$ cat config.mk
export PLATFORM = asap7
export DESIGN_NAME = seg_shift_driver
export DESIGN_NICKNAME = d
export VERILOG_FILES = /design/src/rtl/seg_shift_driver.sv
export SDC_FILE = /design/constraint.sdc
export NUM_CORES = 1
export LEC_CHECK = 0
export BUFFER_PORTS_ARGS = -buffer_cell BUFx2_ASAP7_75t_R
export CORE_ASPECT_RATIO = 0.7
export CORE_MARGIN = 2
export CORE_UTILIZATION = 60
export CORNER = BC
export CTS_CLUSTER_SIZE = 30
export DETAILED_ROUTE_END_ITERATION = 8
export PLACE_DENSITY_LB_ADDON = 0.3
export SLEW_MARGIN = 10
export SYNTH_ARGS = -nofsm -noshare
export SYNTH_HDL_FRONTEND = slang
export SYNTH_SLANG_ARGS = --single-unit
$ cat constraint.sdc
# times in ps, capacitances in fF
create_clock -name sysclk -period 340 [get_ports sysclk]
set_input_delay 17 -clock sysclk [delete_from_list [all_inputs] [get_ports sysclk]]
set_output_delay 17 -clock sysclk [all_outputs]
set_load 0.5 [all_outputs]
$ cat src/rtl/seg_shift_driver.sv
// Seven-segment digit driver: decodes the selected hex nibble and shifts it into an
// external segment shift register, then latches it and updates the anodes. Define SEG_DP_EN to drive decimal points.
//
// state | meaning
// IDLE  | waiting for a digit_sel change or a pending frame
// SHIFT | clocking 8 bits out, two sysclk phases per bit
// LATCH | one-cycle storage-register latch pulse, anode update
module seg_shift_driver #(
  parameter bit ACTIVE_LOW_SEG = 1'b1,
  parameter bit ACTIVE_LOW_AN  = 1'b1
) (
  input  logic        sysclk,
  input  logic        rst_n,
  input  logic [1:0]  digit_sel,
  input  logic        blank,
  input  logic [15:0] digits,
  input  logic [3:0]  dp,
  output logic        ser_data,
  output logic        ser_clk,
  output logic        ser_latch,
  output logic [3:0]  an,
  output logic        oe_n,
  output logic        busy
);

  typedef enum logic [1:0] {IDLE, SHIFT, LATCH} state_t;

  localparam logic [3:0] AN_OFF = ACTIVE_LOW_AN ? 4'hF : 4'h0;

  state_t     state;
  logic [1:0] sel_q;
  logic [1:0] sel;
  logic       pending;
  logic [7:0] shreg;
  logic [2:0] bit_cnt;
  logic       phase;

  logic       change;
  logic       start;
  logic [3:0] nib;
  logic [6:0] seg;
  logic       dp_bit;
  logic [7:0] load_byte;
  logic [3:0] an_onehot;

  assign change = (digit_sel != sel_q);
  assign start  = (state == IDLE) && (change || pending);
  assign nib    = digits[{digit_sel, 2'b00} +: 4];

  always_comb begin
    seg = 7'h00;
    case (nib)
      4'h0: seg = 7'h3F;
      4'h1: seg = 7'h06;
      4'h2: seg = 7'h5B;
      4'h3: seg = 7'h4F;
      4'h4: seg = 7'h66;
      4'h5: seg = 7'h6D;
      4'h6: seg = 7'h7D;
      4'h7: seg = 7'h07;
      4'h8: seg = 7'h7F;
      4'h9: seg = 7'h6F;
      4'hA: seg = 7'h77;
      4'hB: seg = 7'h7C;
      4'hC: seg = 7'h39;
      4'hD: seg = 7'h5E;
      4'hE: seg = 7'h79;
      4'hF: seg = 7'h71;
      default: seg = 7'h00;
    endcase
  end

`ifdef SEG_DP_EN
  assign dp_bit = dp[digit_sel];
`else
  // dp stays on the port for pin compatibility; the bit shifts out as "off".
  logic dp_unused;
  assign dp_unused = ^dp;
  assign dp_bit    = 1'b0;
`endif

  assign load_byte = {dp_bit, seg} ^ {8{ACTIVE_LOW_SEG}};
  assign an_onehot = 4'b0001 << sel;

  always_ff @(posedge sysclk or negedge rst_n) begin
    if (!rst_n) begin
      state     <= IDLE;
      sel_q     <= 2'd0;
      sel       <= 2'd0;
      pending   <= 1'b1;
      shreg     <= 8'h00;
      bit_cnt   <= 3'd0;
      phase     <= 1'b0;
      ser_data  <= 1'b0;
      ser_clk   <= 1'b0;
      ser_latch <= 1'b0;
      an        <= AN_OFF;
      oe_n      <= 1'b1;
      busy      <= 1'b0;
    end else begin
      sel_q <= digit_sel;
      // Any number of mid-frame changes collapse into one follow-up frame.
      if (start)
        pending <= 1'b0;
      else if (change && (state != IDLE))
        pending <= 1'b1;

      case (state)
        IDLE: begin
          ser_latch <= 1'b0;
          ser_clk   <= 1'b0;
          if (start) begin
            state    <= SHIFT;
            sel      <= digit_sel;
            shreg    <= load_byte;
            ser_data <= load_byte[7];
            bit_cnt  <= 3'd0;
            phase    <= 1'b0;
            busy     <= 1'b1;
            oe_n     <= 1'b1;
          end else begin
            busy <= 1'b0;
            oe_n <= blank;
          end
        end
        SHIFT: begin
          busy <= 1'b1;
          oe_n <= 1'b1;
          if (!phase) begin
            ser_clk <= 1'b1;
            phase   <= 1'b1;
          end else begin
            ser_clk <= 1'b0;
            phase   <= 1'b0;
            shreg   <= {shreg[6:0], 1'b0};
            if (bit_cnt == 3'd7) begin
              state     <= LATCH;
              ser_latch <= 1'b1;
              an        <= ACTIVE_LOW_AN ? ~an_onehot : an_onehot;
            end else begin
              bit_cnt  <= bit_cnt + 3'd1;
              ser_data <= shreg[6];
            end
          end
        end
        LATCH: begin
          ser_latch <= 1'b0;
          ser_clk   <= 1'b0;
          state     <= IDLE;
          busy      <= 1'b0;
          oe_n      <= blank;
        end
        default: state <= IDLE;
      endcase
    end
  end

endmodule

# Word-level counts from Yosys, hierarchy flattened
# Memory sizes are Yosys's and may differ from the RTL's.
# Cells that the tools add are included.
classes:
  shift: 2
  add_sub_neg: 1
  eq_ne: 8
  n_bitwise: 2
  n_reduce_logical: 17
  mux: 28
op_table:
  columns: ["cell", "count"]
  rows:
  - ["$shiftx 16x5->4", 1]
  - ["$mux 7", 2]
  - ["$pmux 7 s2", 1]
  - ["$reduce_and 3->1", 4]
  - ["$mux 1", 11]
  - ["$mux 3", 3]
  - ["$ne 2x2->1 const B", 4]
  - ["$not 7->8", 1]
  - ["$pmux 1 s2", 4]
  - ["$reduce_bool 2->1", 4]
  - ["$mux 2", 3]
  - ["$pmux 1 s3", 2]
  - ["$pmux 3 s2", 1]
  - ["$not 4->4", 1]
  - ["$pmux 2 s2", 1]
  - ["$reduce_and 2->1", 2]
  - ["$reduce_and 4->1", 1]
  - ["$shl 1x2->4 const A", 1]
  - ["$add 3x1->3 const B", 1]
  - ["$eq 3x3->1 const B", 1]
  - ["$reduce_bool 3->1", 1]
  - ["$eq 2x1->1 const B", 1]
  - ["$eq 2x2->1 const B", 1]
  - ["$logic_and 1x1->1", 2]
  - ["4 further kinds", 4]
totals:
  rom_bits: 112
  mem_count: 1
  out_inout_bits: 9
  reg_bits: 27
memory_table:
  columns: ["memory", "words", "width", "rd", "rd_clocked_by_memory_dff", "write_ports", "line", "text"]
  rows:
  - ["(name not given)", 16, 7, 1, 0, 0, "52", "case (nib)"]

# Longest topological paths before layout
# Gate-level depths: netlist of the first run.
logic_depth:
  depth_word: 5
  depth_mapped: 9

# Least setup slack after synthesis of the first run
# OpenSTA, ideal clock, no wires.
synth_timing:
  path_type: "register -> register"
  startpoint: "register state[0]"
  endpoint: "register shreg[1]"
  stages_incl_launch_ff: 8
  setup_slack_ps: 142.0
  period_less_slack_ps: 198.0
  t_arrival_ps: 183.0
  cell_sequence: "DFFASRHQNx1 > AND2x2 > OA31x2 > OA22x2 > BUFx3 > AND3x1 > AO21x1 > AOI21x1"
synth_between:
  elab_chain_cells: 4
synth_lines:
  columns: ["element", "line", "text"]
  rows:
  - ["start, declared", "30", "state_t state;"]
  - ["start signal, assigned", "87", "state <= IDLE;"]
  - ["start signal, assigned", "113", "state <= SHIFT;"]
  - ["start signal, assigned", "137", "state <= LATCH;"]
  - ["$logic_not 2->1", "47, 108", null]
  - ["$logic_and 1x1->1", "47", "assign start = (state == IDLE) && (change || pending);"]
  - ["$ne 2x2->1 (no source line)", null, null]
  - ["$reduce_and 3->1 (no source line)", null, null]
  - ["end signal, assigned", "115", "shreg <= load_byte;"]
  - ["end signal, assigned", "135", "shreg <= {shreg[6:0], 1'b0};"]
  - ["end, declared", "34", "logic [7:0] shreg;"]
# Several ways; a longest one is shown, not always the timed one.
# A chain may end at the register's enable or synchronous reset.

# Worst setup path after layout of the first run
layout_timing:
  startpoint: "register state[0]"
  endpoint: "register bit_cnt[1]"
layout_between:
  elab_chain_cells: 4
layout_lines:
  columns: ["element", "line", "text"]
  rows:
  - ["$logic_not 2->1", "47, 108", null]
  - ["$logic_and 1x1->1", "47", null]
  - ["$ne 2x2->1 (no source line)", null, null]
  - ["$reduce_and 4->1 (no source line)", null, null]
  - ["end signal, assigned", "141", "bit_cnt <= bit_cnt + 3'd1;"]
  - ["end, declared", "35", "logic [2:0] bit_cnt;"]
# Several ways; a longest one is shown, not always the timed one.

==> results of run 1 <==
[metrics by stage]
stage | setup WS, ps | hold WS [ps] | util | total power [mW]
2_1_floorplan | 142.0 | -8.792 | - | 0.1397
3_3_place_gp | 115.1 | 25.47 | 0.7252 | 0.1488
3_5_place_dp | 110.2 | 26.04 | 0.7252 | 0.1503
4_1_cts | 104.4 | 4.680 | 0.7444 | 0.2018
5_1_grt | 99.86 | 4.190 | 0.7444 | 0.2087
6_report | 104.8 | 3.704 | 0.7444 | 0.2020
[power groups by stage]
stage	combinational (mW)	sequential (mW)	clock (mW)
final	0.0572	0.0923	0.0525
after global routing	0.0597	0.0925	0.0565
after CTS	0.0570	0.0923	0.0525
after global placement	0.0539	0.0949	0
after floorplan	0.0450	0.0946	0
after detailed placement	0.0553	0.0950	0
[flip-flops by register name, indices dropped and copies added (netlist names)]
name       cells
bit_cnt        3
shreg          7
ser_latch      1
state          2
sel            2
oe_n           1
sel_q          2
busy           1
ser_clk        1
phase          1
pending        1
ser_data       1
an             4
[cell families after synthesis]
kind of cell | Yosys count | synth area share
AND/OR/NAND/NOR | 56 | 0.2078
AO/OA/AOI/OAI | 54 | 0.2648
buffers and inverters | 31 | 0.07660
flip-flops | 27 | 0.4169
XOR/XNOR | 4 | 0.02672
adder cells (fa/ha/maj) | 1 | 0.005344
other | 1 | 0.001781
[worst paths after layout]
| kind | slack (ps) | to | start | cells after the start |
|---|---|---|---|---|
| hold / removal | 4 | shreg[4]$_DFFE_PN0P_ | rst_n | 3 |
| max in group asynchronous | 286 | state[0]$_DFFE_PN0P_ | rst_n | 4 |
| setup / recovery | 105 | bit_cnt[1]$_DFFE_PN0P_ | state[0]$_DFFE_PN0P_ | 6 |
| setup reg to reg | 105 | bit_cnt[1]$_DFFE_PN0P_ | state[0]$_DFFE_PN0P_ | 6 |
| hold reg to reg | 40 | an[0]$_DFFE_PN1P_ | an[0]$_DFFE_PN1P_ | 1 |
| min in group sysclk | 5 | sel_q[1]$_DFF_PN0_ | digit_sel[1] | 2 |
[routing by layer]
layer | GRT usage | vias to the layer above
M2 | 0.1086 | 988
M7 | 0 | -
M3 | 0.1051 | 115
M5 | 0.02434 | 4
M6 | 0 | 0
M1 | - | 690
M4 | 0.01684 | 39
[critical path: cells and delay by family, from the launching register on]
kind | cells | cell delay [ps]
AOI/OAI and AO/OA | 4 | 100
DFF | 1 | 63
and+or+nand+nor | 2 | 54
[layout make-up]
cell class | instances | share of cell area
inverters | 25 | 0.03788
tie cells | 27 | 0.04091
repair buffers | 35 | 0.08838
flip-flops and latches | 27 | 0.3545
well taps | 38 | 0.03838
clock buffers | 3 | 0.007576
multi-input cells | 115 | 0.4293
clock inverters | 1 | 0.003030
[layout by cell type (no fill, tap or decap)]
cell	n
NOR2x1	7
NOR2x2	2
XNOR2x2	3
OAI21x1	2
OA21x2	5
INVx4	1
AND2x2	6
AO32x1	1
AO22x1	1
OA31x2	1
OAI22x1	1
AO21x1	15
OA22x2	2
NAND2x1	13
AOI211x1	2
XNOR2x1	1
OA222x2	1
OA211x2	10
BUFx2	38
DFFASRHQNx1	27
AOI221x1	4
TIEHIx1	27
AND4x1	1
MAJx2	1
OR3x1	6
INVx1	25
OR4x1	3
OR5x1	1
AOI21x1	8
OR2x2	7
AO21x2	1
AND3x1	10
[timing repair]
| item | in CTS | in global routing |
|---|---|---|
| hold buffers | 6 | 0 |
| setup buffers | 0 | 0 |
| gates resized for setup | 0 | 0 |
| endpoints found under the setup margin | 0 | 0 |
| hold endpoints to repair | 24 | 0 |
==> flow_metrics.py, run 1 <==
metrics = {
    "synth": {
        "seq_area_frac_synth": 0.4169,
        "ys_seq_elements": 27,
        "dominantRegCellSynth": "DFFASRHQNx1",
        "synthTopCellsByCount": "DFFASRHQNx1, INVx1, AO21x1",
        "synth.top_cell.area_share": 0.4169,
        "asyncSetResetFlopFracSynth": 1.000,
        "netlist.top_cell.by_area": "DFFASRHQNx1",
        "synthesis.yosys.warnings": 1,
        "yosys-top-cells-area": "DFFASRHQNx1, AO21x1, OA211x2",
        "postSynthCellCount": 174,
        "yosys.cell_count.top_type": "DFFASRHQNx1",
        "synth_cell_types": 34,
        "syn-mean-instance-area_um2": 0.1411,
        "synth.cell_area_um2": 24.55,
    },
    "global_routing": {
        "total_congestion_overflow_after_global_routing": 0,
        "grt_max_degree": 20,
        "gr-usage-all-layers": 0.05223,
        "global_route_wire_length_before_repair_um": 760,
        "number_of_global_route_vias_before_repair": 1671,
    },
    "die": {
        "placeableCoreArea_um2": 38.78,
        "width_of_the_chip_um": 11.65,
        "placementRows": 19,
        "die-height_um": 9.352,
        "io_count": 34,
        "die_area_um2": 108.9,
        "starting_density_of_the_core": 0.6331,
    },
    "timing": {
        "max_slew_margin": 0.7725,
        "maxSlewViolCount": 0,
        "max_frequency_ghz": 4.251,
        "final_period_minus_worst_setup_slack_ps": 235.2,
        "grt_setup_unrepaired": "false",
        "finalCritPeriodShare": 0.6918,
        "finalSetupTns_ps": 0,
        "worstMarginPinSlew_ps": 72.79,
        "final-setup-viol-count": 0,
        "clock-skew-final_ps": 4.978,
        "final_hold_viol_count": 0,
    },
    "placement": {
        "gp_congestion": 0.5529,
        "dp.cells": 261,
        "quantity_of_i_o_buffers_inserted_on_ports": 29,
        "detailed_place_hpwl_um": 373.3,
        "dpl_cell_area_um2": 28.12,
    },
    "clocking": {
        "worst_skew_pair.late_latency_ps": 40,
        "cts-htree-levels": 1,
        "clk_transition_reported_paths_ps": 36,
        "cts_root_buf": "BUFx2",
        "numClockSinks": 27,
        "max-clock-path-buffers": 2,
        "cts_tree": "done",
        "numCtsBuffers": 3,
    },
    "finish": {
        "finalNetCount": 259,
        "diodes": 0,
        "instances_no_fill": 271,
        "layout_filler_cell_count": 188,
        "final-seq-area_um2": 10.24,
        "share_of_layout_cells_above_drive_strength_1": 0.3348,
        "multiInputGateArea_um2": 12.39,
        "final_cell_area_um2": 28.87,
        "flow.area_growth_from_synthesis_pct": 17.58,
    },
    "worst_hold_path": {
        "holdCritPathClass": "in2async",
    },
    "setup_path": {
        "startpoint_type": "flip-flop",
        "category_of_the_most_critical_setup_path": "reg2reg",
        "worst-endpoint-arrival_ps": 259,
        "crit_path_max_incr_delay_ps": 63,
        "max_fanout_on_critical_path": 18,
        "worst_ep_required_ps": 364,
        "critical_path.cell_chain": "AND2x2, OA31x2, OR2x2, OAI21x1, OA21x2, AOI211x1",
        "cp-end-kind": "flip-flop",
        "crit_path_top_delay_cell": "DFFASRHQNx1",
    },
    "pwr": {
        "pwr-share-clk": 0.260,
        "power_report.internal_total_uw": 130.3,
        "powerDensity_nw_per_um2": 6998,
        "worst_ir_drop_vdd_mv": 3.062,
        "p_comb_frac": 0.283,
        "power_switching_uw": 71.67,
        "share_seq_of_total_power": 0.457,
        "netSwitchingFraction": 0.3548,
        "power.static_leakage_nw": 14.92,
    },
    "drt": {
        "detailroute.wirelength.m4_um": 42,
        "vias_per_cell": 6.775,
        "post_drt_wl_per_cell_um": 1.738,
        "firstDrtPassIters": 2,
        "route.layer.m2.wl_um": 150,
        "detailroute.wirelength.m3_um": 241,
        "antenna_violating_nets_left": 0,
        "drt_first_iter_violations": 83,
        "drt_drc_violations_left": 0,
        "routed_wl_um": 471,
        "via_count": 1836,
    },
    "run_status": {
        "status": "completed",
    },
    "flow_run": {
        "cap_viol_max_count": 0,
    },
}
(Power assumes the default switching activity.)
==> run 2: changes to the inputs <==
--- a/config.mk
+++ b/config.mk
@@ -8,7 +8,7 @@
 export BUFFER_PORTS_ARGS = -buffer_cell BUFx2_ASAP7_75t_R
 export CORE_ASPECT_RATIO = 0.7
 export CORE_MARGIN = 2
-export CORE_UTILIZATION = 60
+export CORE_UTILIZATION = 51
 export CORNER = BC
 export CTS_CLUSTER_SIZE = 30
 export DETAILED_ROUTE_END_ITERATION = 8
==> constraint.sdc (replaced) <==
# times in ps, capacitances in fF
create_clock -name sysclk -period 195 [get_ports sysclk]
set_input_delay 9.75 -clock sysclk [delete_from_list [all_inputs] [get_ports sysclk]]
set_output_delay 9.75 -clock sysclk [all_outputs]
set_load 0.5 [all_outputs]
==> flow_metrics.py, run 2 (synthesis results as in run 1) <==
metrics = {
    "clocking": {
        "max-clock-path-buffers": 2,
        "numClockSinks": 27,
        "cts_tree": "done",
        "cts-htree-levels": 1,
        "clk_transition_reported_paths_ps": 34,
        "numCtsBuffers": 3,
        "cts_root_buf": "BUFx2",
        "worst_skew_pair.late_latency_ps": 40,
    },
    "timing": {
        "max_frequency_ghz": 5.344,
        "final_period_minus_worst_setup_slack_ps": 187.1,
        "final_hold_viol_count": 0,
        "max_slew_margin": 0.7901,
        "finalCritPeriodShare": 0.9597,
        "worst_slack_ps": 7.863,
        "finalSetupTns_ps": 0,
        "final-setup-viol-count": 0,
        "maxSlewViolCount": 0,
        "worstMarginPinSlew_ps": 67.17,
        "grt_setup_unrepaired": "false",
        "clock-skew-final_ps": 5.205,
        "fin_hold_ws_ps": 0.7437,
    },
    "setup_path": {
        "rrSetupSlack_ps": 8,
        "category_of_the_most_critical_setup_path": "reg2reg",
        "worst_r2r_startpoint": "sel_q[1]$_DFF_PN0_",
        "r2r_cells": 6,
        "cp-end-kind": "flip-flop",
        "worst_r2r_endpoint": "bit_cnt[1]$_DFFE_PN0P_",
        "worst-endpoint-arrival_ps": 213,
        "crit_buf_inv": 0,
        "crit_path_max_incr_delay_ps": 48,
        "startpoint_type": "flip-flop",
        "critical_path.cell_chain": "XNOR2x1, OA31x2, OR2x2, OAI21x1, OA21x2, AOI211x1",
        "cp_num_cells": 6,
        "max_fanout_on_critical_path": 5,
        "cpLargestDelayFamily": "compound AO/OA/AOI/OAI gates",
        "worst_ep_required_ps": 221,
        "crit_path_top_delay_cell": "DFFASRHQNx1",
    },
    "pwr": {
        "finalPower_uw": 352.0,
        "powerDensity_nw_per_um2": 11770,
        "worst_ir_drop_vdd_mv": 4.622,
        "power.static_leakage_nw": 16.32,
    },
    "placement": {
        "gp_congestion": 0.5315,
        "detailed_place_hpwl_um": 345.2,
        "pre_cts_ws_ps": 3.098,
        "quantity_of_i_o_buffers_inserted_on_ports": 29,
        "dpl_cell_area_um2": 28.80,
    },
    "finish": {
        "mostFrequentLayoutCells": "BUFx2, DFFASRHQNx1, TIEHIx1",
        "layout_filler_cell_count": 258,
        "finalNetCount": 270,
        "final_cell_area_um2": 29.92,
        "layout_commonest_cell": "BUFx2",
        "diodes": 0,
        "flow.area_growth_from_synthesis_pct": 21.85,
        "most_flops_register": "shreg",
        "largest_register_ff_count": 7,
        "reg.largest.list": "shreg (7), an (4), bit_cnt (3)",
        "final-seq-area_um2": 10.24,
        "multiInputGateArea_um2": 12.39,
        "share_of_layout_cells_above_drive_strength_1": 0.3648,
    },
    "run_status": {
        "status": "completed",
    },
    "worst_hold_path": {
        "holdPathEnd": "sel_q[0]$_DFF_PN0_",
        "hold_path_depth": 3,
        "holdCritPathClass": "in2reg",
        "hp-start": "digit_sel[0]",
    },
    "global_routing": {
        "global_route_wire_length_before_repair_um": 732,
        "grt_max_degree": 22,
        "gr-usage-all-layers": 0.04523,
        "total_congestion_overflow_after_global_routing": 0,
        "number_of_global_route_vias_before_repair": 1531,
    },
    "drt": {
        "drt_first_iter_violations": 51,
        "firstDrtPassIters": 2,
        "vias_per_cell": 6.176,
        "route.layer.m2.wl_um": 180,
        "via_count": 1754,
        "detailroute.wirelength.m4_um": 64,
        "detailroute.wirelength.m3_um": 191,
        "drt_drc_violations_left": 0,
        "routed_wl_um": 448,
        "post_drt_wl_per_cell_um": 1.577,
        "antenna_violating_nets_left": 0,
    },
    "die": {
        "starting_density_of_the_core": 0.5540,
        "placeableCoreArea_um2": 44.32,
        "io_count": 34,
        "die_area_um2": 120.5,
        "die-height_um": 9.805,
        "width_of_the_chip_um": 12.29,
        "placementRows": 20,
    },
    "flow_run": {
        "cap_viol_max_count": 0,
    },
}
==> run 2: what timing repair did <==
action | 4_1_cts | 5_1_grt
hold buffers | 8 | 0
setup endpoints to repair | 0 | 1
endpoints found under the hold margin | 30 | 0
setup buffers | 0 | 2
gates resized for setup | 0 | 0
==> run 2: worst max-delay path by stage <==
stage	from	to	slack (ps)
3_5_place_dp	digit_sel[1]	bit_cnt[1]$_DFFE_PN0P_	3
4_1_cts	sel_q[1]$_DFF_PN0_	bit_cnt[1]$_DFFE_PN0P_	4
5_1_grt	sel_q[1]$_DFF_PN0_	bit_cnt[1]$_DFFE_PN0P_	2
2_1_floorplan	state[0]$_DFFE_PN0P_	bit_cnt[1]$_DFFE_PN0P_	-2
3_3_place_gp	digit_sel[1]	shreg[3]$_DFFE_PN0P_	4
6_report	sel_q[1]$_DFF_PN0_	bit_cnt[1]$_DFFE_PN0P_	8
==> run 2: layer usage <==
layer	track usage	vias to the layer above	share of wire
M7	0	-	0
M6	0	0	0
M5	0.01282	0	0.025
M4	0.02157	11	0.14
M3	0.07571	112	0.43
M2	0.1129	918	0.40
M1	-	713	-
==> run 2: metrics by stage <==
stage,util,cells
after floorplan,-,200
after global placement,0.6497,270
after detailed placement,0.6497,270
after CTS,0.6697,282
after global routing,0.6750,284
final,0.6750,284
==> run 2: final cells by class <==
cell class                 count  area share
tie                           27     0.03947
tap                           40     0.03899
multi-input combinational    115      0.4142
clock inverter                 1    0.002924
inverter                      25     0.03655
sequential                    27      0.3421
timing repair buffer          46      0.1184
clock buffer                   3    0.007310
==> run 2: worst register-to-register path, delay by kind of cell, from the launching register on <==
kind | cells | stage delay, ps
compound gates | 4 | 83
xor+xnor | 1 | 23
flops | 1 | 48
simple gates | 1 | 22
==> run 2: where the power goes <==
group          total [mW]  internal, mW  switching (mW)  leakage, nW
Sequential          0.161         0.156         0.00483         3.09
Combinational       0.101        0.0480          0.0526         13.0
Clock              0.0905        0.0250          0.0655        0.196
